Note: the PDK is modified. The flow below ran on ASAP7 with modified .lib files, in which the cells' delays, pin capacitances and power were randomly rescaled. The results are therefore not those of the original ASAP7. The other PDK files (.lef, .gds, wire RC) are unchanged.

### src/rtl/out_port_display_pkg.sv
// Shared types and helpers for the out_port0 display path: converter FSM states,
// BCD sizing and the active-low 7-segment encoder.
package out_disp_pkg;

  typedef enum logic [1:0] {
    IDLE = 2'd0,
    CONV = 2'd1,
    DONE = 2'd2
  } state_t;

  localparam logic [6:0] SEG_BLANK = 7'h7F;

  // ceil(w * log10(2)) using a fixed-point log10(2) ~= 0.30103
  function automatic int bcd_digits(input int w);
    return (w * 30103 + 99999) / 100000;
  endfunction

  localparam int BCD_DIGITS = bcd_digits(32);

  // Segments {g,f,e,d,c,b,a}, active-low; non-decimal nibbles show blank
  function automatic logic [6:0] seg7_encode(input logic [3:0] nibble);
    logic [6:0] seg;
    case (nibble)
      4'd0:    seg = 7'h40;
      4'd1:    seg = 7'h79;
      4'd2:    seg = 7'h24;
      4'd3:    seg = 7'h30;
      4'd4:    seg = 7'h19;
      4'd5:    seg = 7'h12;
      4'd6:    seg = 7'h02;
      4'd7:    seg = 7'h78;
      4'd8:    seg = 7'h00;
      4'd9:    seg = 7'h10;
      default: seg = SEG_BLANK;
    endcase
    return seg;
  endfunction

endpackage

### src/rtl/out_port_display_if.sv
// Value and display-pin bundle for out_port_display. The slave side is the
// display block; the master side is whoever supplies value_in and observes pins.
interface out_port_display_if #(
  parameter int DATA_W = 32,
  parameter int NDIG   = 8
);
  logic [DATA_W-1:0] value_in;
  logic [6:0]        seg_n;
  logic [NDIG-1:0]   an_n;
  logic [4*NDIG-1:0] bcd_out;
  logic              ovf;
  logic              busy;

  modport master (
    output value_in,
    input  seg_n, an_n, bcd_out, ovf, busy
  );

  modport slave (
    input  value_in,
    output seg_n, an_n, bcd_out, ovf, busy
  );
endinterface

### src/rtl/out_port_display_bin2bcd_seq.sv
// Sequential double-dabble binary-to-BCD converter. One bit per cycle; the
// result in bcd is stable while done is high.
//
// state | meaning
// IDLE  | waiting for start; operands loaded on start
// CONV  | add-3 adjust and shift, one bit per cycle, until all DATA_W bits shifted
// DONE  | one cycle, accumulator holds the final BCD value
module bin2bcd_seq
  import out_disp_pkg::*;
#(
  parameter int DATA_W = 32,
  parameter int BCD_N  = bcd_digits(DATA_W)
) (
  input  logic                 clock,
  input  logic                 resetn,
  input  logic                 start,
  input  logic [DATA_W-1:0]    value,
  output logic                 busy,
  output logic                 done,
  output logic [4*BCD_N-1:0]   bcd
);

  localparam int CNT_W = $clog2(DATA_W + 1);

  state_t                     state_q, state_d;
  logic [DATA_W-1:0]          shreg_q;
  logic [4*BCD_N-1:0]         acc_q, acc_adj;
  logic [4*BCD_N+DATA_W-1:0]  shifted;
  logic [CNT_W-1:0]           cnt_q;
  logic                       shift_done;

  assign shift_done = (cnt_q == CNT_W'(DATA_W));
  assign bcd        = acc_q;

  // State register
  always_ff @(posedge clock or negedge resetn) begin
    if (!resetn) state_q <= IDLE;
    else         state_q <= state_d;
  end

  // Next-state logic
  always_comb begin
    state_d = state_q;
    case (state_q)
      IDLE:    if (start) state_d = CONV;
      CONV:    if (shift_done) state_d = DONE;
      DONE:    state_d = IDLE;
      default: state_d = IDLE;
    endcase
  end

  // Status outputs decoded from state
  always_comb begin
    busy = (state_q != IDLE);
    done = (state_q == DONE);
  end

  // Add 3 to every nibble >= 5, then shift the whole {acc, shreg} pair left
  always_comb begin
    acc_adj = acc_q;
    for (int i = 0; i < BCD_N; i++) begin
      if (acc_q[4*i +: 4] >= 4'd5) acc_adj[4*i +: 4] = acc_q[4*i +: 4] + 4'd3;
    end
    shifted = {acc_adj, shreg_q} << 1;
  end

  // Shift datapath: load on start, shift while bits remain
  always_ff @(posedge clock or negedge resetn) begin
    if (!resetn) begin
      shreg_q <= '0;
      acc_q   <= '0;
      cnt_q   <= '0;
    end else begin
      case (state_q)
        IDLE: begin
          if (start) begin
            shreg_q <= value;
            acc_q   <= '0;
            cnt_q   <= '0;
          end
        end
        CONV: begin
          if (!shift_done) begin
            {acc_q, shreg_q} <= shifted;
            cnt_q            <= cnt_q + 1'b1;
          end
        end
        default: ;
      endcase
    end
  end

endmodule

### src/rtl/out_port_display.sv
// out_port0 display: change-triggered BCD conversion, result latch and a
// multiplexed active-low 7-segment scanner.
// Build option LEADING_ZERO_BLANK_EN: blank zero digits above the most
// significant nonzero displayed digit (digit 0 always shown, not when ovf).
module out_port_display
  import out_disp_pkg::*;
#(
  parameter int DATA_W   = 32,
  parameter int NDIG     = 8,
  parameter int SCAN_DIV = 50000
) (
  input  logic              clock,
  input  logic              resetn,
  out_port_display_if.slave port_if
);

  localparam int BCD_N  = bcd_digits(DATA_W);
  localparam int SCAN_W = $clog2(SCAN_DIV);
  localparam int IDX_W  = (NDIG > 1) ? $clog2(NDIG) : 1;

  logic [DATA_W-1:0]  last_val_q;
  logic               pending_q;
  logic               request;
  logic               start;
  logic               eng_busy;
  logic               eng_done;
  logic [4*BCD_N-1:0] eng_bcd;
  logic               upper_nz;
  logic [4*NDIG-1:0]  bcd_q;
  logic               ovf_q;
  logic [SCAN_W-1:0]  scan_cnt_q;
  logic [IDX_W-1:0]   idx_q;
  logic               scan_on_q;
  logic               wrap;
  logic [3:0]         cur_nib;
  logic               blank;
  logic [6:0]         seg_d;
  logic [NDIG-1:0]    an_d;
  logic [6:0]         seg_q;
  logic [NDIG-1:0]    an_q;

  // A change seen while the engine is busy (including its DONE cycle) is
  // remembered in pending and served with whatever value_in is current then.
  assign request = (port_if.value_in != last_val_q);
  assign start   = !eng_busy && (request || pending_q);

  bin2bcd_seq #(
    .DATA_W (DATA_W),
    .BCD_N  (BCD_N)
  ) u_bin2bcd (
    .clock  (clock),
    .resetn (resetn),
    .start  (start),
    .value  (port_if.value_in),
    .busy   (eng_busy),
    .done   (eng_done),
    .bcd    (eng_bcd)
  );

  generate
    if (BCD_N > NDIG) begin : g_upper
      assign upper_nz = |eng_bcd[4*BCD_N-1:4*NDIG];
    end else begin : g_no_upper
      assign upper_nz = 1'b0;
    end
  endgenerate

  // Change detection and pending request
  always_ff @(posedge clock or negedge resetn) begin
    if (!resetn) begin
      last_val_q <= '0;
      pending_q  <= 1'b0;
    end else begin
      last_val_q <= port_if.value_in;
      pending_q  <= start ? 1'b0 : (pending_q | request);
    end
  end

  // Latch the finished conversion
  always_ff @(posedge clock or negedge resetn) begin
    if (!resetn) begin
      bcd_q <= '0;
      ovf_q <= 1'b0;
    end else if (eng_done) begin
      bcd_q <= eng_bcd[4*NDIG-1:0];
      ovf_q <= upper_nz;
    end
  end

  assign wrap = (scan_cnt_q == SCAN_W'(SCAN_DIV - 1));

  // Scan timer and digit index; the first wrap turns the display on at digit 0,
  // later wraps step to the next digit.
  always_ff @(posedge clock or negedge resetn) begin
    if (!resetn) begin
      scan_cnt_q <= '0;
      idx_q      <= '0;
      scan_on_q  <= 1'b0;
    end else begin
      scan_cnt_q <= wrap ? '0 : scan_cnt_q + 1'b1;
      if (wrap) begin
        if (!scan_on_q)                        scan_on_q <= 1'b1;
        else if (idx_q == IDX_W'(NDIG - 1))    idx_q     <= '0;
        else                                   idx_q     <= idx_q + 1'b1;
      end
    end
  end

`ifdef LEADING_ZERO_BLANK_EN
  logic [IDX_W-1:0] msd;

  // Highest displayed digit with a nonzero value (0 when all are zero)
  always_comb begin
    msd = '0;
    for (int i = 1; i < NDIG; i++) begin
      if (bcd_q[4*i +: 4] != 4'd0) msd = IDX_W'(i);
    end
  end

  assign blank = !ovf_q && (idx_q > msd);
`else
  assign blank = 1'b0;
`endif

  // Digit mux and segment encode for the selected digit
  always_comb begin
    cur_nib = bcd_q[int'(idx_q)*4 +: 4];
    seg_d   = blank ? SEG_BLANK : seg7_encode(cur_nib);
    an_d    = ~(NDIG'(1) << idx_q);
  end

  // Registered display pins, held dark until the first scan wrap
  always_ff @(posedge clock or negedge resetn) begin
    if (!resetn) begin
      seg_q <= SEG_BLANK;
      an_q  <= '1;
    end else if (scan_on_q) begin
      seg_q <= seg_d;
      an_q  <= an_d;
    end
  end

  assign port_if.seg_n   = seg_q;
  assign port_if.an_n    = an_q;
  assign port_if.bcd_out = bcd_q;
  assign port_if.ovf     = ovf_q;
  assign port_if.busy    = eng_busy;

endmodule
### src/flat_wrapper.sv
// flat-port wrapper written by rule: the top's interface ports become plain ports
module out_port_display_flat import out_disp_pkg::*;
#(
  parameter int DATA_W   = 32,
  parameter int NDIG     = 8,
  parameter int SCAN_DIV = 50000
)
  (clock, resetn, port_if_value_in, port_if_seg_n, port_if_an_n, port_if_bcd_out, port_if_ovf, port_if_busy);
  out_port_display_if #(.DATA_W(DATA_W), .NDIG(NDIG)) port_if_i ();
  input  logic clock;
  input  logic resetn;
  input wire logic [$bits(port_if_i.value_in)-1:0] port_if_value_in;
  output wire logic [$bits(port_if_i.seg_n)-1:0] port_if_seg_n;
  output wire logic [$bits(port_if_i.an_n)-1:0] port_if_an_n;
  output wire logic [$bits(port_if_i.bcd_out)-1:0] port_if_bcd_out;
  output wire logic [$bits(port_if_i.ovf)-1:0] port_if_ovf;
  output wire logic [$bits(port_if_i.busy)-1:0] port_if_busy;
  assign port_if_i.value_in = port_if_value_in;
  assign port_if_seg_n = port_if_i.seg_n;
  assign port_if_an_n = port_if_i.an_n;
  assign port_if_bcd_out = port_if_i.bcd_out;
  assign port_if_ovf = port_if_i.ovf;
  assign port_if_busy = port_if_i.busy;
  out_port_display #(.DATA_W(DATA_W), .NDIG(NDIG), .SCAN_DIV(SCAN_DIV)) u_core (.clock(clock), .resetn(resetn), .port_if(port_if_i));
endmodule
### config.mk
export PLATFORM = asap7
export DESIGN_NAME = out_port_display_flat
export DESIGN_NICKNAME = d
export VERILOG_FILES = /design/src/rtl/out_port_display_pkg.sv /design/src/rtl/out_port_display_if.sv /design/src/rtl/out_port_display_bin2bcd_seq.sv /design/src/rtl/out_port_display.sv /design/src/flat_wrapper.sv
export SDC_FILE = /design/constraint.sdc
export NUM_CORES = 1
export LEC_CHECK = 0
export BUFFER_PORTS_ARGS = -buffer_cell BUFx2_ASAP7_75t_R
export CORE_MARGIN = 2
export CORE_UTILIZATION = 40
export CORNER = TC
export DETAILED_ROUTE_END_ITERATION = 7
export SETUP_SLACK_MARGIN = 5.0
export SLEW_MARGIN = 20
export SYNTH_ARGS = -nofsm -noshare
export SYNTH_HDL_FRONTEND = slang
export SYNTH_HIERARCHICAL = 1
export SYNTH_MINIMUM_KEEP_SIZE = 0
export SYNTH_SLANG_ARGS = --single-unit
export TC_NLDM_LIB_FILES = /design/modified/asap7sc7p5t_AO_RVT_TT_nldm_211120.lib /design/modified/asap7sc7p5t_INVBUF_RVT_TT_nldm_220122.lib /design/modified/asap7sc7p5t_OA_RVT_TT_nldm_211120.lib /design/modified/asap7sc7p5t_SIMPLE_RVT_TT_nldm_211120.lib /design/modified/asap7sc7p5t_SEQ_RVT_TT_nldm_220123.lib
export TNS_END_PERCENT = 30
### constraint.sdc
# times in ps, capacitances in fF
create_clock -name clock -period 641 [get_ports clock]
set_clock_uncertainty 15 [all_clocks]
set_input_delay 64.1 -clock clock [delete_from_list [all_inputs] [get_ports clock]]
set_output_delay 64.1 -clock clock [all_outputs]
set_load 0.5 [all_outputs]
### asap7_excerpts/config.mk
# From asap7/config.mk (excerpt)
# The design's config.mk overrides what is set with ?=.
export DONT_USE_CELLS          = *x1p*_ASAP7* *xp*_ASAP7*
export DONT_USE_CELLS          += SDF* ICG*
export PLACE_DENSITY ?= 0.60
export MIN_ROUTING_LAYER       ?= M2
export MIN_CLK_ROUTING_LAYER   ?= M4
export MAX_ROUTING_LAYER       ?= M7
### asap7_excerpts/tech.lef
# From asap7/lef/asap7_tech_1x_201209.lef (excerpt)
LAYER M1
  TYPE ROUTING ;
  DIRECTION VERTICAL ;
  PITCH 0.036 ;
  WIDTH 0.018 ;
END M1
LAYER M2
  TYPE ROUTING ;
  DIRECTION HORIZONTAL ;
  WIDTH 0.018 ;
  PITCH 0.045 0.036 ;
END M2
LAYER M3
  TYPE ROUTING ;
  DIRECTION VERTICAL ;
  PITCH 0.036 ;
  WIDTH 0.018 ;
END M3
LAYER M4
  TYPE ROUTING ;
  DIRECTION HORIZONTAL ;
  PITCH 0.048 ;
  WIDTH 0.024 ;
END M4
LAYER M5
  TYPE ROUTING ;
  DIRECTION VERTICAL ;
  PITCH 0.048 ;
  WIDTH 0.024 ;
END M5
LAYER M6
  TYPE ROUTING ;
  DIRECTION HORIZONTAL ;
  PITCH 0.064 ;
  WIDTH 0.032 ;
END M6
LAYER M7
  TYPE ROUTING ;
  DIRECTION VERTICAL ;
  PITCH 0.064 ;
  WIDTH 0.032 ;
  TYPE ROUTING ;
  DIRECTION VERTICAL ;
END M7
# From asap7/lef/asap7sc7p5t_28_R_1x_220121a.lef (excerpt)
SITE asap7sc7p5t
  CLASS CORE ;
  SIZE 0.054 BY 0.270 ;
END asap7sc7p5t
### asap7_excerpts/setRC.tcl
# From asap7/setRC.tcl (excerpt)
# kohm/um and fF/um, for estimates until the routed wires are extracted.
set_layer_rc -layer M2 -resistance 4.62311E-02 -capacitance 1.84542E-01
set_layer_rc -layer M3 -resistance 3.63251E-02 -capacitance 1.53955E-01
set_layer_rc -layer M4 -resistance 2.03083E-02 -capacitance 1.89434E-01
set_layer_rc -layer M5 -resistance 1.93005E-02 -capacitance 1.71593E-01
set_layer_rc -layer M6 -resistance 1.18619E-02 -capacitance 1.76146E-01
set_layer_rc -layer M7 -resistance 1.25311E-02 -capacitance 1.47030E-01
set_wire_rc -signal -resistance 3.23151E-02 -capacitance 1.73323E-01
set_wire_rc -clock -resistance 5.13971E-02 -capacitance 1.44549E-01
### asap7_excerpts/modified/cells.lib
/* modified .lib (not the original values) */
/* An excerpt, not the whole library; the values are the modified ones that the flow read. Cells:
   for some kinds of gate, the type with the most instances after synthesis of run 1. Some cells of
   the worst setup path after layout of run 1 are included. Some of that path's arcs have their
   delay table, with only the index points near the path's slews and loads. Where several tables fit
   an arc's edges, the slowest sets its delay; tables that set no delay on this path are left out.
   Further tables are examples, with their first few index points only. Units and nominal
   conditions, the same in each file, are given once. Everything else is left out. */
/* /design/modified/asap7sc7p5t_AO_RVT_TT_nldm_211120.lib (modified) */
library (asap7sc7p5t_AO_RVT_TT_nldm_211120) {
  delay_model : table_lookup;
  capacitive_load_unit (1,ff);
  leakage_power_unit : "1pW";
  time_unit : "1ps";
  voltage_unit : "1V";
  nom_voltage : 0.7;
  lu_table_template (delay_template_7x7_x1) {
    variable_1 : input_net_transition;
    variable_2 : total_output_net_capacitance;
  }
  power_lut_template (power_template_7x7_x1) {
    variable_1 : input_transition_time;
    variable_2 : total_output_net_capacitance;
  }
  cell (AO21x1_ASAP7_75t_R) {
    area : 0.08748;
    leakage_power () {
      value : 124.973;
    }
    pin (Y) {
      direction : output;
      function : "(A1 * A2) + (B)";
      internal_power () {
        related_pin : "B";
        when : "(!A1 * !A2)";
        rise_power (power_template_7x7_x1) {
          index_1 ("5, 10");
          index_2 ("0.72, 1.44, 2.88");
          values ( \
            "0.0727718, 0.0756907, 0.0780804", \
            "0.0697766, 0.0725306, 0.0750082" \
          );
        }
      }
    }
    pin (A1) {
      direction : input;
      capacitance : 0.528224;
    }
    pin (A2) {
      direction : input;
      capacitance : 0.541519;
    }
    pin (B) {
      direction : input;
      capacitance : 0.5422;
    }
  }
  cell (AO32x1_ASAP7_75t_R) {
    area : 0.11664;
    pin (Y) {
      direction : output;
      function : "(A1 * A2 * A3) + (B1 * B2)";
      timing () {
        related_pin : "B1";
        timing_sense : positive_unate;
        timing_type : combinational;
        when : "(A1 * A2 * !A3 * B2)";
        cell_rise (delay_template_7x7_x1) {
          index_1 ("40, 80");
          index_2 ("0.72, 1.44");
          values ( \
            "49.2846, 55.2464", \
            "60.7129, 66.8851" \
          );
        }
      }
    }
    pin (A1) {
      direction : input;
      capacitance : 0.477279;
    }
    pin (A2) {
      direction : input;
      capacitance : 0.396028;
    }
    pin (A3) {
      direction : input;
      capacitance : 0.442061;
    }
    pin (B1) {
      direction : input;
      capacitance : 0.420898;
    }
    pin (B2) {
      direction : input;
      capacitance : 0.381076;
    }
  }
}
/* /design/modified/asap7sc7p5t_INVBUF_RVT_TT_nldm_220122.lib (modified) */
library (asap7sc7p5t_INVBUF_RVT_TT_nldm_211120) {
  lu_table_template (delay_template_7x7_x1) {
    variable_1 : input_net_transition;
    variable_2 : total_output_net_capacitance;
  }
  cell (BUFx2_ASAP7_75t_R) {
    area : 0.0729;
    leakage_power () {
      value : 98.2267;
    }
    pin (Y) {
      direction : output;
      function : "A";
    }
    pin (A) {
      direction : input;
      capacitance : 0.528936;
    }
  }
  cell (BUFx6f_ASAP7_75t_R) {
    area : 0.1458;
    pin (Y) {
      direction : output;
      function : "A";
      timing () {
        related_pin : "A";
        timing_sense : positive_unate;
        timing_type : combinational;
        cell_rise (delay_template_7x7_x1) {
          index_1 ("20, 40");
          index_2 ("11.52, 23.04, 46.08, 92.16");
          values ( \
            "43.5156, 56.6158, 82.0969, 132.93", \
            "51.939, 65.1047, 90.6404, 141.576" \
          );
        }
      }
    }
    pin (A) {
      direction : input;
      capacitance : 1.19084;
    }
  }
  cell (INVx1_ASAP7_75t_R) {
    area : 0.04374;
    leakage_power () {
      value : 72.6455;
    }
    pin (Y) {
      direction : output;
      function : "!A";
      timing () {
        related_pin : "A";
        timing_sense : negative_unate;
        timing_type : combinational;
        cell_rise (delay_template_7x7_x1) {
          index_1 ("10, 20");
          index_2 ("0.72, 1.44, 2.88");
          values ( \
            "10.6132, 14.1714, 21.1217", \
            "14.1437, 18.6277, 25.8208" \
          );
        }
      }
    }
    pin (A) {
      direction : input;
      capacitance : 0.489743;
    }
  }
}
/* /design/modified/asap7sc7p5t_OA_RVT_TT_nldm_211120.lib (modified) */
library (asap7sc7p5t_OA_RVT_TT_nldm_211120) {
  lu_table_template (delay_template_7x7_x1) {
    variable_1 : input_net_transition;
    variable_2 : total_output_net_capacitance;
  }
  cell (OA211x2_ASAP7_75t_R) {
    area : 0.11664;
    leakage_power () {
      value : 191.72;
    }
    pin (Y) {
      direction : output;
      function : "(A1 * B * C) + (A2 * B * C)";
    }
    pin (A1) {
      direction : input;
      capacitance : 0.527139;
    }
    pin (A2) {
      direction : input;
      capacitance : 0.558261;
    }
    pin (B) {
      direction : input;
      capacitance : 0.425317;
    }
    pin (C) {
      direction : input;
      capacitance : 0.43681;
    }
  }
  cell (OA21x2_ASAP7_75t_R) {
    area : 0.10206;
    pin (Y) {
      direction : output;
      function : "(A1 * B) + (A2 * B)";
      timing () {
        related_pin : "A2";
        timing_sense : positive_unate;
        timing_type : combinational;
        cell_fall (delay_template_7x7_x1) {
          index_1 ("20, 40, 80");
          index_2 ("1.44, 2.88, 5.76");
          values ( \
            "42.1125, 47.2726, 55.826", \
            "51.0802, 56.2701, 64.8597", \
            "63.9644, 69.4738, 78.3654" \
          );
        }
      }
    }
    pin (A1) {
      direction : input;
      capacitance : 0.599059;
    }
    pin (A2) {
      direction : input;
      capacitance : 0.631682;
    }
    pin (B) {
      direction : input;
      capacitance : 0.618466;
    }
  }
}
/* /design/modified/asap7sc7p5t_SIMPLE_RVT_TT_nldm_211120.lib (modified) */
library (asap7sc7p5t_SIMPLE_RVT_TT_nldm_211120) {
  lu_table_template (delay_template_7x7_x1) {
    variable_1 : input_net_transition;
    variable_2 : total_output_net_capacitance;
  }
  power_lut_template (power_template_7x7_x1) {
    variable_1 : input_transition_time;
    variable_2 : total_output_net_capacitance;
  }
  cell (AND2x2_ASAP7_75t_R) {
    area : 0.08748;
    leakage_power () {
      value : 181.241;
    }
    pin (Y) {
      direction : output;
      function : "(A * B)";
      timing () {
        related_pin : "A";
        timing_sense : positive_unate;
        timing_type : combinational;
        cell_rise (delay_template_7x7_x1) {
          index_1 ("5, 10");
          index_2 ("1.44, 2.88");
          values ( \
            "24.7232, 29.2821", \
            "26.2643, 30.8095" \
          );
        }
      }
    }
    pin (A) {
      direction : input;
      capacitance : 0.449493;
    }
    pin (B) {
      direction : input;
      capacitance : 0.489479;
    }
  }
  cell (NAND2x1_ASAP7_75t_R) {
    area : 0.08748;
    leakage_power () {
      value : 59.3031;
    }
    pin (Y) {
      direction : output;
      function : "(!A) + (!B)";
      timing () {
        related_pin : "A";
        timing_sense : negative_unate;
        timing_type : combinational;
        cell_rise (delay_template_7x7_x1) {
          index_1 ("5, 10, 20");
          index_2 ("0.72, 1.44");
          values ( \
            "14.2166, 18.2776", \
            "16.5667, 20.761", \
            "21.5785, 25.6937" \
          );
        }
      }
    }
    pin (A) {
      direction : input;
      capacitance : 0.722834;
    }
    pin (B) {
      direction : input;
      capacitance : 0.722942;
    }
  }
  cell (NOR2x1_ASAP7_75t_R) {
    area : 0.08748;
    leakage_power () {
      value : 64.009;
    }
    pin (Y) {
      direction : output;
      function : "(!A * !B)";
      timing () {
        related_pin : "A";
        timing_sense : negative_unate;
        timing_type : combinational;
        cell_rise (delay_template_7x7_x1) {
          index_1 ("5, 10, 20");
          index_2 ("0.72, 1.44, 2.88");
          values ( \
            "9.59102, 12.4904, 18.2021", \
            "11.1448, 14.0671, 19.8085", \
            "13.6119, 16.8636, 22.6358" \
          );
        }
      }
      internal_power () {
        related_pin : "B";
        rise_power (power_template_7x7_x1) {
          index_1 ("5, 10");
          index_2 ("0.72, 1.44");
          values ( \
            "0.123164, 0.125578", \
            "0.119259, 0.122973" \
          );
        }
      }
    }
    pin (A) {
      direction : input;
      capacitance : 0.941278;
    }
    pin (B) {
      direction : input;
      capacitance : 0.956149;
    }
  }
  cell (OR4x1_ASAP7_75t_R) {
    area : 0.10206;
    leakage_power () {
      value : 116.363;
    }
    pin (Y) {
      direction : output;
      function : "(A) + (B) + (C) + (D)";
      timing () {
        related_pin : "D";
        timing_sense : positive_unate;
        timing_type : combinational;
        cell_fall (delay_template_7x7_x1) {
          index_1 ("10, 20, 40");
          index_2 ("0.72, 1.44");
          values ( \
            "56.1501, 62.1968", \
            "58.928, 65.0059", \
            "64.0122, 70.0723" \
          );
        }
      }
    }
    pin (A) {
      direction : input;
      capacitance : 0.447131;
    }
    pin (B) {
      direction : input;
      capacitance : 0.413891;
    }
    pin (C) {
      direction : input;
      capacitance : 0.410833;
    }
    pin (D) {
      direction : input;
      capacitance : 0.425424;
    }
  }
  cell (TIEHIx1_ASAP7_75t_R) {
    area : 0.04374;
    leakage_power () {
      value : 0.587478;
    }
    pin (H) {
      direction : output;
      function : "1";
    }
  }
  cell (XNOR2x2_ASAP7_75t_R) {
    area : 0.16038;
    leakage_power () {
      value : 231.806;
    }
    pin (Y) {
      direction : output;
      function : "(A * B) + (!A * !B)";
      timing () {
        related_pin : "B";
        timing_sense : negative_unate;
        timing_type : combinational;
        when : "!A";
        cell_fall (delay_template_7x7_x1) {
          index_1 ("5, 10, 20");
          index_2 ("1.44, 2.88");
          values ( \
            "31.7404, 35.1389", \
            "33.1202, 36.4872", \
            "35.5615, 38.9512" \
          );
        }
      }
    }
    pin (A) {
      direction : input;
      capacitance : 0.729491;
    }
    pin (B) {
      direction : input;
      capacitance : 0.705261;
    }
  }
}
/* /design/modified/asap7sc7p5t_SEQ_RVT_TT_nldm_220123.lib (modified) */
library (asap7sc7p5t_SEQ_RVT_TT_nldm_220123) {
  lu_table_template (delay_template_7x7) {
    variable_1 : input_net_transition;
    variable_2 : total_output_net_capacitance;
  }
  power_lut_template (passive_power_template_7x1) {
    variable_1 : input_transition_time;
  }
  cell (DFFASRHQNx1_ASAP7_75t_R) {
    area : 0.37908;
    leakage_power () {
      value : 248.157;
    }
    pin (QN) {
      direction : output;
      function : "IQN";
      timing () {
        related_pin : "CLK";
        timing_sense : non_unate;
        timing_type : rising_edge;
        cell_rise (delay_template_7x7) {
          index_1 ("10, 20, 40");
          index_2 ("0.72, 1.44");
          values ( \
            "52.4806, 57.6136", \
            "55.8024, 60.9526", \
            "61.3257, 66.4602" \
          );
        }
      }
    }
    pin (CLK) {
      direction : input;
      capacitance : 0.337916;
      internal_power () {
        when : "(!D * !RESETN * !SETN * !QN)";
        rise_power (passive_power_template_7x1) {
          index_1 ("5, 10");
          values ( \
            "0.226962, 0.224492" \
          );
        }
      }
    }
    pin (D) {
      direction : input;
      capacitance : 0.410026;
    }
    pin (RESETN) {
      direction : input;
      capacitance : 0.540047;
    }
    pin (SETN) {
      direction : input;
      capacitance : 0.787999;
    }
    ff (IQN,IQNN) {
      clear : "!SETN";
      clocked_on : "CLK";
      next_state : "!D";
      preset : "!RESETN";
    }
  }
}
(results with the modified .lib)
## Word level (Yosys, flattened, before mapping)

Memories as Yosys holds them, arrays and structs flattened. A register that Yosys moved wholly into a read port is not among the register bits.
Cells that the tools add are included.
W data, S select, Z words.

- Add/sub/neg operators: 13
- Magnitude comparators: 10
- Equality and inequality tests: 9
- Shift-type cells: 2
- Muxes and demuxes: 25
- Bitwise operators: 2
- Reductions and logical operators: 11

Operators with widths:

| kind | number |
|---|---|
| $mux W40 | 2 |
| $pmux W40 S2 | 1 |
| $mux W32 | 2 |
| $pmux W32 S2 | 1 |
| $ge A4 B3 Y1 const B | 10 |
| $add A4 B2 Y4 const B | 9 |
| $mux W4 | 9 |
| $ne A32 B32 Y1 | 1 |
| $shiftx A32 B6 Y4 | 1 |
| $add A16 B1 Y16 const B | 1 |
| $eq A16 B16 Y1 const B | 1 |
| $mux W16 | 1 |
| $mux W6 | 2 |
| $pmux W6 S2 | 1 |
| $not A8 Y8 | 1 |
| $reduce_or A8 Y1 | 1 |
| $shl A1 B3 Y8 const A | 1 |
| $add A6 B1 Y6 const B | 1 |
| $eq A6 B6 Y1 const B | 1 |
| $mux W3 | 2 |
| $mux W2 | 2 |
| $ne A2 B2 Y1 const B | 2 |
| $pmux W2 S2 | 1 |
| $reduce_and A2 Y1 | 2 |
| 14 further kinds | 16 |

- Bits in registers: 174
- ROM bits: 112
- Input bits: 34
- Output and inout bits: 49
- Word-level logic and storage cells: 85
- Memories kept: 1

Memories:

| name | depth | bits a word | rd ports | clocked after memory_dff | wr ports | line | RTL |
|---|---|---|---|---|---|---|---|
| (no name shown) | 16 | 7 | 1 | 1 | 0 | out_port_display_pkg.sv:23 | `case (nibble)` |

## Longest topological paths before layout

Gate-level depths: netlist of run 1.

- Depth in word-level cells: 5
- Depth in mapped cells: 12
- Depth with buffers taken out: 9

## Hierarchy

The synthesis of run 1 kept the hierarchy.

By module, submodules not included:

| module | times used | cells each | area an instance (µm²) | seq. area each (µm²) |
|---|---|---|---|---|
| out_port_display | 1 | 437 | 68.934 | 38.287 |
| bin2bcd_seq | 1 | 470 | 67.593 | 30.326 |

## Worst setup path after synthesis of run 1

No wires, ideal clock.

- Path kind: in2reg
- Start: input port port_if_value_in[24]
- End: register u_core.u_bin2bcd.acc_q[33], in the netlist u_core/u_bin2bcd/bcd[33]
- Arrival time: 550.6 ps
- Required time: 606.3 ps
- Setup slack: 55.7 ps
- Stages: 12
- Buffers on the path: 3
- Cell sequence: XNOR2x2 -> OR4x1 -> OR4x1 -> OR5x1 -> OA21x2 -> INVx1 -> OR2x2 -> BUFx6f -> OA21x2 -> BUFx3 -> AO32x1 -> BUFx2

- Longest elaborated chain between the ends: 5

RTL lines:

| item | line | RTL |
|---|---|---|
| start, declared | flat_wrapper.sv:12 | `input wire logic [$bits(port_if_i.value_in)-1:0] port_if_value_in;` |
| $ne A32 B32 Y1 | out_port_display.sv:44 | `assign request = (port_if.value_in != last_val_q);` |
| $logic_or A1 B1 Y1 | out_port_display.sv:45 | `assign start = !eng_busy && (request \|\| pending_q);` |
| $logic_and A1 B1 Y1 | out_port_display.sv:45 |  |
| via u_core.start | out_port_display.sv:24 | `logic start;` |
| $ne A2 B1 Y1 (no source line) | n/a |  |
| $reduce_and A3 Y1 (no source line) | n/a |  |
| end signal, assigned | out_port_display_bin2bcd_seq.sv:84 | `{acc_q, shreg_q} <= shifted;` |
| end, declared | out_port_display_bin2bcd_seq.sv:27 | `logic [4*BCD_N-1:0] acc_q, acc_adj;` |

The timed path passes the listed nets, and every way through them passes these cells.
A chain may end at the register's enable or synchronous reset.

## Final worst setup path of run 1

- Start: register u_core.last_val_q[11]
- End: register u_core.u_bin2bcd.acc_q[21], in the netlist u_core/u_bin2bcd/bcd[21]

- Longest elaborated chain between the ends: 5

RTL lines:

| item | line | RTL |
|---|---|---|
| start, declared | out_port_display.sv:21 | `logic [DATA_W-1:0] last_val_q;` |
| start signal, assigned | out_port_display.sv:74 | `last_val_q <= port_if.value_in;` |
| $ne A32 B32 Y1 | out_port_display.sv:44 |  |
| $logic_or A1 B1 Y1 | out_port_display.sv:45 |  |
| $logic_and A1 B1 Y1 | out_port_display.sv:45 |  |
| via u_core.start | out_port_display.sv:24 |  |
| $ne A2 B1 Y1 (no source line) | n/a |  |
| $reduce_and A3 Y1 (no source line) | n/a |  |

The timed path passes the listed nets, and every way through them passes these cells.

## Cells and area after synthesis of run 1, for the excerpt's cell types

Cells by type:

| cell | number | area of all instances (µm²) |
|---|---|---|
| DFFASRHQNx1 | 181 | 68.613 |
| INVx1 | 123 | 5.380 |
| AO21x1 | 93 | 8.136 |
| NOR2x1 | 89 | 7.786 |
| BUFx2 | 63 | 4.593 |
| AND2x2 | 47 | 4.112 |
| NAND2x1 | 35 | 3.062 |
| OA211x2 | 30 | 3.499 |
| AO32x1 | 28 | 3.266 |
| XNOR2x2 | 23 | 3.689 |
| OA21x2 | 23 | 2.347 |
| OR4x1 | 23 | 2.347 |
| BUFx6f | 2 | 0.292 |
| TIEHIx1 | 2 | 0.087 |
| types not in the excerpt (19) | 145 | 19.318 |
| total | 907 | 136.527 |

## Slew, load and delay along the final worst setup path of run 1

With extracted wires. A load is pins plus wire; the timer also models wire resistance, so a delay can differ from the table's value at that load.

- Path kind: reg2reg
- Clock arrival at the launching flip-flop: 153.2 ps

Arc by arc:

| cell | pins | edges | wire delay to the input (ps) | input transition (ps) | load (fF) | arc delay (ps) | output arrival (ps) |
|---|---|---|---|---|---|---|---|
| DFFASRHQNx1 | CLK to QN | rise to rise | 0.0 | 27.4 | 0.74 | 58.0 | 211.2 |
| XNOR2x2 | B to Y | rise to fall | 0.1 | 18.7 | 1.24 | 34.7 | 245.9 |
| OR4x1 | C to Y | fall to fall | 0.3 | 10.5 | 0.65 | 54.7 | 300.9 |
| OR4x1 | D to Y | fall to fall | 0.1 | 19.8 | 0.50 | 57.0 | 358.0 |
| OR5x1 | A to Y | fall to fall | 0.0 | 18.2 | 1.81 | 68.0 | 426.0 |
| OA21x2 | A2 to Y | fall to fall | 0.3 | 36.8 | 1.23 | 48.9 | 475.1 |
| INVx1 | A to Y | fall to rise | 0.1 | 16.6 | 0.45 | 11.4 | 486.6 |
| OR2x2 | A to Y | rise to rise | 0.0 | 11.4 | 7.16 | 49.4 | 535.9 |
| OA21x2 | B to Y | rise to rise | 0.5 | 55.0 | 2.41 | 50.8 | 587.3 |
| BUFx6f | A to Y | rise to rise | 0.1 | 29.1 | 23.04 | 58.1 | 645.4 |
| AO32x1 | B1 to Y | rise to rise | 5.5 | 69.4 | 0.57 | 56.4 | 707.3 |

- Arrival time: 707.4 ps
- Required time: 754.0 ps
- Setup slack: 46.6 ps

(results with the modified .lib)
==> results of run 1 <==
==> cells in the mapped netlist, types with 4 or more instances <==
master,number
OA21x2_ASAP7_75t_R,23
AND4x1_ASAP7_75t_R,5
AO21x1_ASAP7_75t_R,93
AOI22x1_ASAP7_75t_R,6
OR3x1_ASAP7_75t_R,11
BUFx2_ASAP7_75t_R,63
OAI21x1_ASAP7_75t_R,9
DFFASRHQNx1_ASAP7_75t_R,181
NOR2x1_ASAP7_75t_R,89
AOI221x1_ASAP7_75t_R,31
OR2x2_ASAP7_75t_R,4
XOR2x2_ASAP7_75t_R,8
BUFx3_ASAP7_75t_R,4
NAND2x1_ASAP7_75t_R,35
AO221x1_ASAP7_75t_R,5
OA211x2_ASAP7_75t_R,30
INVx1_ASAP7_75t_R,123
AO32x1_ASAP7_75t_R,28
OR4x1_ASAP7_75t_R,23
AOI21x1_ASAP7_75t_R,11
AND3x1_ASAP7_75t_R,35
AND2x2_ASAP7_75t_R,47
XNOR2x2_ASAP7_75t_R,23
==> worst paths after layout <==
kind                                        from  cells after the start                        to  slack [ps]
max                        u_core/last_val_q[11]                     10  u_core/u_bin2bcd/bcd[21]          47
min                                       resetn                      4  u_core/u_bin2bcd/bcd[17]           6
max reg2reg                u_core/last_val_q[11]                     10  u_core/u_bin2bcd/bcd[21]          47
min reg2reg                 u_core/scan_cnt_q[0]                      0      u_core/scan_cnt_q[0]          42
max in group asynchronous                 resetn                      4   u_core/port_if.seg_n[1]         506
min in group clock          port_if_value_in[10]                      4     u_core/last_val_q[10]           8
==> through the flow <==
step                      setup WS (ps)  total power, W
final                              46.6        0.000544
after global routing               28.6        0.000565
after CTS                          50.3        0.000545
after detailed placement           8.71        0.000335
after global placement             14.7        0.000335
after floorplan                    55.7        0.000325
==> worst max-delay path, delay by kind of cell (launching register included) <==
| kind | cells | cell delay, ps |
|---|---|---|
| and+or+nand+nor | 4 | 229 |
| DFF | 1 | 58 |
| xor gates and xnor gates | 1 | 35 |
| AOI/OAI and AO/OA | 3 | 156 |
| buffers and inverters | 2 | 69 |
==> power by group <==
group	switching [W]	internal [W]
Clock	0.000107	0.0000955
Sequential	0.0000242	0.000214
Combinational	0.0000563	0.0000460
==> routing by layer <==
layer	vias to the layer above	wire length, µm
M1	3551	-
M2	5582	1240
M3	532	1500
M4	98	244
M5	0	108
M6	0	0
M7	-	0
==> layout make-up <==
cell class | count | area share [%]
tie cells | 181 | 4.85
flip-flops and latches | 181 | 42.1
well taps | 134 | 2.40
inverters | 123 | 3.30
clock inverters | 12 | 0.572
clock buffers | 20 | 2.28
repair buffers | 209 | 9.92
multi-input cells | 529 | 34.6
==> placed cells by master (no fill, tap or decap), drive strengths merged, types with 6 or more instances in the layout <==
cell type and count:
AND2 48, AND3 35, AO21 93, AO32 28, AOI21 11, AOI22 6
AOI221 31, BUF 229, DFFASRHQN 181, INV 135, NAND2 36, NOR2 89
OA21 23, OA211 30, OAI21 9, OR3 11, OR4 23, TIEHI 181
XNOR2 23, XOR2 8
==> sequential cells by signal (all words and copies together) (netlist names) <==
name,flops
u_core/u_bin2bcd/bcd,40
u_core/scan_on_q,1
u_core/u_bin2bcd/shreg_q,32
u_core/port_if.bcd_out,32
u_core/last_val_q,32
u_core/idx_q,3
u_core/scan_cnt_q,16
u_core/u_bin2bcd/state_q,2
u_core/port_if.seg_n,7
u_core/port_if.ovf,1
u_core/pending_q,1
u_core/port_if.an_n,8
u_core/u_bin2bcd/cnt_q,6
==> kinds of logic after synthesis <==
family / share of synthesized area [%]
compound gates: 20.8
flops: 50.3
xor+xnor: 3.64
other cells: 0.0641
simple gates: 16.9
buf+inv: 8.35
==> summary.md, run 1 <==
| Metric | Value |
|---|---|
| Outcome | complete, no violations |
| Setup repair after global routing missed its margin | false |
| Storage cell area | 68.6 µm² |
| Cells after Synth | 907 |
| Synth Register Bits | 181 |
| Clock insertion delay at the later pin of the skew report | 154 ps |
| Data arrival time of the critical path | 707 ps |
| Top Ports | 83 |
| Width of the chip | 22.5 µm |
| Sequence of cells on the critical path | XNOR2x2, OR4x1, OR4x1, OR5x1, OA21x2, INVx1, OR2x2, OA21x2, BUFx6f, AO32x1 |
| Clock Path Buffers | 2 |
| Cell Count Post-Placement | 1,243 |
| Fmax achieved | 1.68 GHz |
| M4 Usage GRT | 1.80% |
| Number of setup violations in the final report | 0 |
| Clock edge transition at the registers on the reported setup and hold paths | 30 ps |
| Post-CTS setup buffer count | 0 |
| Antenna Violating Nets Remaining | 0 |
| Worst Setup Path Type | reg2reg |
| Endpoint class of the critical path | register |
| Fraction of M3 tracks used by global routing | 14.6% |
| Most heavily used metal layer in global routing | M2 |
| Final hold violation count | 0 |
| RD Place Congestion | 0.566 |
| Sum of routed wire length over all layers | 3100 µm |
| Clock tree from TritonCTS | done |
| Hpwl dp | 2060 µm |
| Root Buffer Master | BUFx4_ASAP7_75t_R |
| Routed vias | 9,763 |
| DRC violation count after routing | 0 |
| Launching element type of the critical path | register |
| Hold Crit Class | in2async |
| Die H | 22.5 µm |
| Final non-filler cell area | 163 µm² |
| Netlist Area Pre-Place | 137 µm² |
| Total Negative Setup Slacks | 0 ps |
| Drt initial violations | 214 |
| Number of distinct library cell variants in the gate-level netlist after synthesis | 33 |
| Number of hold buffers added after CTS | 112 |
| Die area | 505 µm² |
| Utilization after layout | 49.0% |
| Wire length of the first global-routing pass | 4810 µm |
| Slowest stage cell, crit path | OR5x1_ASAP7_75t_R |
| Overall Global Routing Usage | 7.39% |
| Total clock sinks | 181 |
| Number of fill cells | 1,691 |
| Cell area after placement | 150 µm² |
| Number of maximum-capacitance constraint violations | 0 |
| Max-Slew Margin vs Limit | 38.2% |
| Most used flip-flop cell after synthesis | DFFASRHQNx1_ASAP7_75t_R |
| Transition at the pin with the smallest max-transition slack | 198 ps |
| Standard-cell row count | 67 |
| Largest cells by area after synthesis | DFFASRHQNx1_ASAP7_75t_R, AO21x1_ASAP7_75t_R, NOR2x1_ASAP7_75t_R |
| Final-stage net count | 1,276 |
| Async set-reset flop share out of synthesis | 100% |
| Filler-free cell count of the finished design | 1,389 |
| Routed len/inst | 2.23 µm |
| Min Hold Slack | 5.72 ps |
| Pwr/cell area | 3330 nW/µm² |
| Starting density of the core | 41.0% |
| Area added between synthesis and finish | 19.4% |
| Final period util | 92.7% |
| Final count of pins violating max slew | 0 |
| Share of post-route cells with drive strength above 1 | 30.0% |
| Inserted Clock Buffers | 17 |
| Total inserted antenna cells | 0 |
| Worst VDD drop | 1610 µV |
| Count of synthesis-stage warnings from yosys | 34 |
| Final Critical Period | 594 ps |
| Synth top area share | 50.3% |
| Highest cell delay on the worst timing path | 68 ps |
| Number of I/O port buffers | 82 |
| Cell leakage power | 120 nW |
| Vias in the first global route | 8,880 |
| Standard cell core area | 333 µm² |
| Data required time of the worst path | 754 ps |
| H-Tree Depth | 4 |
| Remaining global-route overflow | 0 |
| Multi-input logic area | 56.4 µm² |
| Dominant cell type by area after synthesis | DFFASRHQNx1_ASAP7_75t_R |
| Vias per cell | 7.03 |
| Post-Syn Area per Cell | 0.151 µm² |
| Number of detailed-route iterations in the first pass | 4 |
| Maximum number of pins on one net before global-route repair | 89 |
| Maximum fanout count along the critical path | 30 |
| M2 routing resource usage after global routing | 17.5% |
| Sequential element share of the synthesized area | 50.3% |
Power figures use the tool's default switching activity.
==> run 2: changes to the inputs <==
--- a/config.mk
+++ b/config.mk
@@ -5,8 +5,8 @@
 export SDC_FILE = /design/constraint.sdc
 export NUM_CORES = 1
 export LEC_CHECK = 0
+export ABC_AREA = 1
 export BUFFER_PORTS_ARGS = -buffer_cell BUFx2_ASAP7_75t_R
-export CORE_MARGIN = 2
 export CORE_UTILIZATION = 40
 export CORNER = TC
 export DETAILED_ROUTE_END_ITERATION = 7
==> constraint.sdc (replaced) <==
# times in ps, capacitances in fF
create_clock -name clock -period 659 [get_ports clock]
set_clock_uncertainty 15 [all_clocks]
set_input_delay 65.9 -clock clock [delete_from_list [all_inputs] [get_ports clock]]
set_output_delay 65.9 -clock clock [all_outputs]
set_load 0.5 [all_outputs]
(results with the modified .lib)
==> run 2 against run 1 <==
Effect of this change: total power is 49% higher; clock-buffer cell count is 3 lower; cell area is 14% higher; sequential share of layout area is 5.1 points lower; critical path depth is 1 higher; worst hold slack better by 14 ps; largest cell class is now multi-input gates; register-to-register slack better by 89 ps; clock power is 2% higher; first-iteration DRC count is 28% lower; area after synthesis is 13% higher.
==> summary.md, run 2 <==
| Metric | Value |
|---|---|
| Synth top area share | 44.4% (was 50.3%) |
| Number of I/O port buffers | 82 (unchanged) |
| Standard-cell row count | 72 (was 67) |
| Clock Path Buffers | 2 (unchanged) |
| Leading cell types in the layout, fill and taps excluded | NOR2x1_ASAP7_75t_R, BUFx2_ASAP7_75t_R, DFFASRHQNx1_ASAP7_75t_R, TIEHIx1_ASAP7_75t_R, INVx1_ASAP7_75t_R (was BUFx2_ASAP7_75t_R, DFFASRHQNx1_ASAP7_75t_R, TIEHIx1_ASAP7_75t_R) |
| Worst VDD drop | 1830 µV (was 1610 µV) |
| Share of post-route cells with drive strength above 1 | 28.6% (was 30.0%) |
| Netlist Area Pre-Place | 155 µm² (was 137 µm²) |
| Maximum fanout count along the critical path | 43 (was 30) |
| Vias in the first global route | 9,458 (was 8,880) |
| Max-Slew Margin vs Limit | 24.8% (was 38.2%) |
| Top Ports | 83 (unchanged) |
| Origin of the critical flop-to-flop path | u_core/last_val_q[8] (was u_core/last_val_q[11]) |
| Post-CTS setup buffer count | 0 (unchanged) |
| Vias per cell | 5.86 (was 7.03) |
| Inserted Clock Buffers | 17 (unchanged) |
| Worst setup path startpoint | u_core/last_val_q[8] (was u_core/last_val_q[11]) |
| Data arrival time of the critical path | 656 ps (was 707 ps) |
| Sequential element share of the synthesized area | 44.4% (was 50.3%) |
| Leading post-synthesis cells by instance count | NOR2x1_ASAP7_75t_R, DFFASRHQNx1_ASAP7_75t_R, INVx1_ASAP7_75t_R (was DFFASRHQNx1_ASAP7_75t_R, INVx1_ASAP7_75t_R, AO21x1_ASAP7_75t_R) |
| Area added between synthesis and finish | 20.1% (was 19.4%) |
| Number of maximum-capacitance constraint violations | 0 (unchanged) |
| Overall Global Routing Usage | 7.51% (was 7.39%) |
| Most used flip-flop cell after synthesis | DFFASRHQNx1_ASAP7_75t_R (unchanged) |
| Final count of pins violating max slew | 0 (unchanged) |
| Die area | 469 µm² (was 505 µm²) |
| Standard cell core area | 381 µm² (was 333 µm²) |
| Fmax achieved | 1.91 GHz (was 1.68 GHz) |
| Most common library cell in the layout ignoring fill and taps | NOR2x1_ASAP7_75t_R (was BUFx2_ASAP7_75t_R) |
| Root Buffer Master | BUFx4_ASAP7_75t_R (unchanged) |
| Hpwl dp | 1770 µm (was 2060 µm) |
| Final period util | 79.4% (was 92.7%) |
| Transition at the pin with the smallest max-transition slack | 241 ps (was 198 ps) |
| Cell leakage power | 119 nW (was 120 nW) |
| Final Critical Period | 523 ps (was 594 ps) |
| Clock tree from TritonCTS | done (unchanged) |
| Routed len/inst | 1.65 µm (was 2.23 µm) |
| Async set-reset flop share out of synthesis | 100% (unchanged) |
| Endpoint class of the critical path | register (unchanged) |
| Post-Syn Area per Cell | 0.140 µm² (was 0.151 µm²) |
| Remaining global-route overflow | 0 (unchanged) |
| Pwr/cell area | 4350 nW/µm² (was 3330 nW/µm²) |
| Total Negative Setup Slacks | 0 ps (unchanged) |
| Data required time of the worst path | 792 ps (was 754 ps) |
| Antenna Violating Nets Remaining | 0 (unchanged) |
| RD Place Congestion | 0.534 (was 0.566) |
| Utilization after layout | 48.7% (was 49.0%) |
| Final-stage net count | 1,524 (was 1,276) |
| Wire length of the first global-routing pass | 4600 µm (was 4810 µm) |
| Starting density of the core | 40.6% (was 41.0%) |
| Dominant cell type by area after synthesis | DFFASRHQNx1_ASAP7_75t_R (unchanged) |
| Maximum number of pins on one net before global-route repair | 95 (was 89) |
| Number of flip-flops under the largest register name | 40 (unchanged) |
| Number of distinct library cell variants in the gate-level netlist after synthesis | 38 (was 33) |
| Clock insertion delay at the later pin of the skew report | 160 ps (was 154 ps) |
| Number of setup violations in the final report | 0 (unchanged) |
| Clock edge transition at the registers on the reported setup and hold paths | 29 ps (was 30 ps) |
| Die H | 21.7 µm (was 22.5 µm) |
| Library cell with the highest instance count after synthesis | NOR2x1_ASAP7_75t_R (was DFFASRHQNx1_ASAP7_75t_R) |
| Largest cells by area after synthesis | DFFASRHQNx1_ASAP7_75t_R, NOR2x1_ASAP7_75t_R, XOR2x2_ASAP7_75t_R (was DFFASRHQNx1_ASAP7_75t_R, AO21x1_ASAP7_75t_R, NOR2x1_ASAP7_75t_R) |
| Outcome | complete, no violations (unchanged) |
| Hold Crit Class | in2async (unchanged) |
| H-Tree Depth | 4 (unchanged) |
| Number of hold buffers added after CTS | 131 (was 112) |
| Setup repair after global routing missed its margin | false (unchanged) |
| Routed vias | 9,656 (was 9,763) |
| DRC violation count after routing | 0 (unchanged) |
| Number of detailed-route iterations in the first pass | 4 (unchanged) |
| Launching element type of the critical path | register (unchanged) |
| Sum of routed wire length over all layers | 2720 µm (was 3100 µm) |
| Final hold violation count | 0 (unchanged) |
| Cell Count Post-Placement | 1,482 (was 1,243) |
| Filler-free cell count of the finished design | 1,647 (was 1,389) |
| Total clock sinks | 181 (unchanged) |
| Cells after Synth | 1,104 (was 907) |
| Width of the chip | 21.7 µm (was 22.5 µm) |
| Worst slack after detailed placement | 101 ps (was 8.71 ps) |
| Post-layout power | 0.000808 W (was 0.000544 W) |
| Worst Setup Path Type | reg2reg (unchanged) |
| Count of synthesis-stage warnings from yosys | 34 (unchanged) |
| Drt initial violations | 154 (was 214) |
| Minimum setup slack in the final design | 136 ps (was 46.6 ps) |
| Synth Register Bits | 181 (unchanged) |
| Total inserted antenna cells | 0 (unchanged) |
-- run 2: changes by cell type in the layout (fill, tap and decap cells not counted), sizes merged, moves of 9 or more --
cell    change
BUF        +11
AO32       -28
INV        +48
NOR2      +297
XOR2       +52
AND3       -20
AO21       -24
OR4        -21
OR3         -9
AND2       -15
OA211      -30
AOI221     -31
NOR3       +36
-- run 2: logic make-up after synthesis --
family	synth area share [%]
simple gates	32.6
buf+inv	7.82
flops	44.4
compound gates	7.10
xor+xnor	8.10
other cells	0.0566
-- run 2: stage by stage --
stage | hold WS, ps | cell area [µm²]
floorplan | 24.5 | 163
global placement | 34.7 | 170
detailed placement | 35.6 | 170
CTS | 14.2 | 185
global route | 10.7 | 186
finish | 19.8 | 186
-- run 2: layout make-up --
class                           count  area (µm²)
Fill cell                        1940         195
Multi-Input combinational cell    713        73.9
Sequential cell                   181        68.6
Timing Repair Buffer              223        17.1
Inverter                          173        8.09
Tie cell                          181        7.92
Tap cell                          144        4.20
Clock buffer                       17        3.37
Clock inverter                     15        2.58
-- run 2: final timing paths --
kind	slack (ps)	cells after the start	endpoint
setup / recovery	136	11	u_core/u_bin2bcd/cnt_q[5]
hold / removal	20	4	u_core/idx_q[2]
setup reg to reg	136	11	u_core/u_bin2bcd/cnt_q[5]
hold reg to reg	36	0	u_core/scan_cnt_q[0]
max in group asynchronous	528	4	u_core/port_if.seg_n[6]
min in group clock	27	5	u_core/last_val_q[10]
-- run 2: metal layers --
metal / vias up / part of all wire [%] / GRT usage [%] / wire length, µm
M7: - / 0 / 0 / 0
M3: 291 / 49 / 14.9 / 1350
M4: 86 / 5.0 / 2.38 / 137
M5: 0 / 3.6 / 2.57 / 99
M6: 0 / 0 / 0 / 0
M2: 5384 / 42 / 16.9 / 1140
M1: 3895 / - / - / -
-- run 2: critical path, stage by stage (launching register included) --
cell and delay [ps]:
DFFASRHQNx1_ASAP7_75t_R 60, XOR2x2_ASAP7_75t_R 34, AND4x1_ASAP7_75t_R 39, AND4x1_ASAP7_75t_R 43, NAND2x1_ASAP7_75t_R 17, NOR2x1_ASAP7_75t_R 18
NOR2x1_ASAP7_75t_R 14, AND3x1_ASAP7_75t_R 31, NOR2x2_ASAP7_75t_R 48, INVx3_ASAP7_75t_R 103, NAND2x1_ASAP7_75t_R 58, NAND2x1_ASAP7_75t_R 17
-- run 2: power by group --
part / leakage (nW) / internal [W] / switching [W] / total, W
logic: 87.4 / 0.000119 / 0.000161 / 0.000280
clock network: 6.29 / 0.0000914 / 0.000116 / 0.000208
registers: 25.6 / 0.000264 / 0.0000558 / 0.000320
==> run 3: changes to the inputs <==
==> constraint.sdc (replaced) <==
# times in ps, capacitances in fF
create_clock -name clock -period 440 [get_ports clock]
set_clock_uncertainty 15 [all_clocks]
set_input_delay 44 -clock clock [delete_from_list [all_inputs] [get_ports clock]]
set_output_delay 44 -clock clock [all_outputs]
set_load 0.5 [all_outputs]
(results with the modified .lib)
==> run 3 against run 2 <==
Effect of this change: core utilization is 1.0 points higher; global-route usage is 0.097 points higher; register-to-register slack worse by 130 ps; critical path type unchanged; largest cell class unchanged; highest routed layer unchanged.
==> summary.md, run 3 (synthesized netlist as in run 2, its figures left out) <==
| Metric | Value |
|---|---|
| Clock Path Buffers | 2 (unchanged) |
| Vias in the first global route | 9,479 (was 9,458) |
| H-Tree Depth | 4 (unchanged) |
| Share of post-route cells with drive strength above 1 | 30.6% (was 28.6%) |
| Number of setup violations in the final report | 0 (unchanged) |
| Number of maximum-capacitance constraint violations | 0 (unchanged) |
| Maximum fanout count along the critical path | 44 (was 43) |
| Cell leakage power | 124 nW (was 119 nW) |
| Inserted Clock Buffers | 17 (unchanged) |
| Sum of routed wire length over all layers | 2810 µm (was 2720 µm) |
| DRC violation count after routing | 0 (unchanged) |
| Remaining global-route overflow | 0 (unchanged) |
| Die H | 21.7 µm (unchanged) |
| Vias per cell | 5.81 (was 5.86) |
| Leading cell types in the layout, fill and taps excluded | NOR2x1_ASAP7_75t_R, BUFx2_ASAP7_75t_R, DFFASRHQNx1_ASAP7_75t_R, TIEHIx1_ASAP7_75t_R, INVx1_ASAP7_75t_R (unchanged) |
| Max-Slew Margin vs Limit | 42.2% (was 24.8%) |
| Transition at the pin with the smallest max-transition slack | 185 ps (was 241 ps) |
| Antenna Violating Nets Remaining | 0 (unchanged) |
| Standard-cell row count | 72 (unchanged) |
| Routed vias | 9,833 (was 9,656) |
| Routed len/inst | 1.66 µm (was 1.65 µm) |
| Post-layout power | 0.00126 W (was 0.000808 W) |
| Width of the chip | 21.7 µm (unchanged) |
| Root Buffer Master | BUFx4_ASAP7_75t_R (unchanged) |
| Most common library cell in the layout ignoring fill and taps | NOR2x1_ASAP7_75t_R (unchanged) |
| Wire length of the first global-routing pass | 4610 µm (was 4600 µm) |
| Die area | 469 µm² (unchanged) |
| Final count of pins violating max slew | 0 (unchanged) |
| Worst Setup Path Type | reg2reg (unchanged) |
| Clock insertion delay at the later pin of the skew report | 158 ps (was 160 ps) |
| Hold Crit Class | in2async (unchanged) |
| Post-CTS setup buffer count | 0 (unchanged) |
| Data arrival time of the critical path | 569 ps (was 656 ps) |
| Area added between synthesis and finish | 22.7% (was 20.1%) |
| Maximum number of pins on one net before global-route repair | 67 (was 95) |
| Final period util | 98.6% (was 79.4%) |
| Hpwl dp | 1860 µm (was 1770 µm) |
| Setup repair after global routing missed its margin | true (was false) |
| Number of detailed-route iterations in the first pass | 3 (was 4) |
| Worst VDD drop | 2860 µV (was 1830 µV) |
| Final hold violation count | 0 (unchanged) |
| Final Critical Period | 434 ps (was 523 ps) |
| RD Place Congestion | 0.534 (about the same) |
| Launching element type of the critical path | register (unchanged) |
| Starting density of the core | 40.6% (unchanged) |
| Top Ports | 83 (unchanged) |
| Endpoint class of the critical path | register (unchanged) |
| Pwr/cell area | 6650 nW/µm² (was 4350 nW/µm²) |
| Outcome | complete, no violations (unchanged) |
| Clock edge transition at the registers on the reported setup and hold paths | 29 ps (about the same) |
| Final-stage net count | 1,569 (was 1,524) |
| Data required time of the worst path | 575 ps (was 792 ps) |
| Number of flip-flops under the largest register name | 40 (unchanged) |
| Total clock sinks | 181 (unchanged) |
| Total inserted antenna cells | 0 (unchanged) |
| Number of I/O port buffers | 82 (unchanged) |
| Standard cell core area | 381 µm² (unchanged) |
| Drt initial violations | 121 (was 154) |
| Number of fill cells | 1,977 (was 1,940) |
| Clock tree from TritonCTS | done (unchanged) |
| Fmax achieved | 2.30 GHz (was 1.91 GHz) |
| Total Negative Setup Slacks | 0 ps (unchanged) |
| Overall Global Routing Usage | 7.60% (was 7.51%) |
==> run 3: path summary, 6_finish.rpt <==
path / slack [ps] / startpoint / cells past startpoint / endpoint
min in group clock: 16 / port_if_value_in[19] / 5 / u_core/last_val_q[19]
worst max register to register: 6 / u_core/last_val_q[10] / 11 / u_core/u_bin2bcd/shreg_q[14]
max in group asynchronous: 297 / resetn / 5 / u_core/port_if.seg_n[1]
worst max-delay path: 6 / u_core/last_val_q[10] / 11 / u_core/u_bin2bcd/shreg_q[14]
worst min-delay path: 12 / resetn / 5 / u_core/port_if.bcd_out[10]
worst min register to register: 36 / u_core/scan_cnt_q[0] / 0 / u_core/scan_cnt_q[0]
==> run 3: area by class of cell <==
class                           instances  area [µm²]  area share, %
Multi-Input combinational cell        713        73.9           38.9
Sequential cell                       181        68.6           36.2
Timing Repair Buffer                  268        21.0           11.0
Inverter                              173        8.09           4.26
Tie cell                              181        7.92           4.17
Clock buffer                           24        5.15           2.71
Tap cell                              144        4.20           2.21
Clock inverter                          8       0.933          0.492
==> run 3: power by group <==
group / leakage (nW) / internal [W] / switching [W]
registers: 25.6 / 0.000396 / 0.0000843
clock network: 6.83 / 0.000194 / 0.000163
logic: 91.6 / 0.000182 / 0.000243
==> run 3: critical path, stage by stage (launching register included) <==
cell                     delay (ps)
DFFASRHQNx1_ASAP7_75t_R          63
XOR2x2_ASAP7_75t_R               34
AND4x1_ASAP7_75t_R               37
AND4x1_ASAP7_75t_R               43
NAND2x1_ASAP7_75t_R              17
NOR2x1_ASAP7_75t_R               17
NOR2x1_ASAP7_75t_R               15
AND3x1_ASAP7_75t_R               31
NOR2x2_ASAP7_75t_R               20
BUFx10_ASAP7_75t_R               61
AND2x2_ASAP7_75t_R               45
NOR2x1_ASAP7_75t_R               11
==> run 3: through the flow <==
| stage | utilization, % | cell area [µm²] | cells | setup WS (ps) | hold WS (ps) |
|---|---|---|---|---|---|
| 3_5_place_dp | 45.1 | 172 | 1503 | -12.1 | 35.2 |
| 5_1_grt | 49.8 | 190 | 1692 | -6.07 | 0.741 |
| 2_1_floorplan | - | 163 | 1283 | 42.1 | 2.60 |
| 4_1_cts | 49.8 | 190 | 1692 | 11.6 | 0.0647 |
| 6_report | 49.8 | 190 | 1692 | 6.04 | 11.6 |
| 3_3_place_gp | 45.1 | 172 | 1503 | -6.14 | 34.6 |
==> run 3: layer usage <==
metal	GRT usage (%)	up-vias	routed length, µm
M5	2.95	0	100
M4	2.03	85	143
M1	-	3985	-
M3	15.0	302	1380
M2	17.4	5461	1180
M7	0	-	0
M6	0	0	0
==> run 3: timing repair <==
action / 4_1_cts / 5_1_grt
endpoints found under the hold margin: 199 / 0
cloned: 0 / 0
endpoints found under the setup margin: 8 / 67
hold buffers: 157 / 0
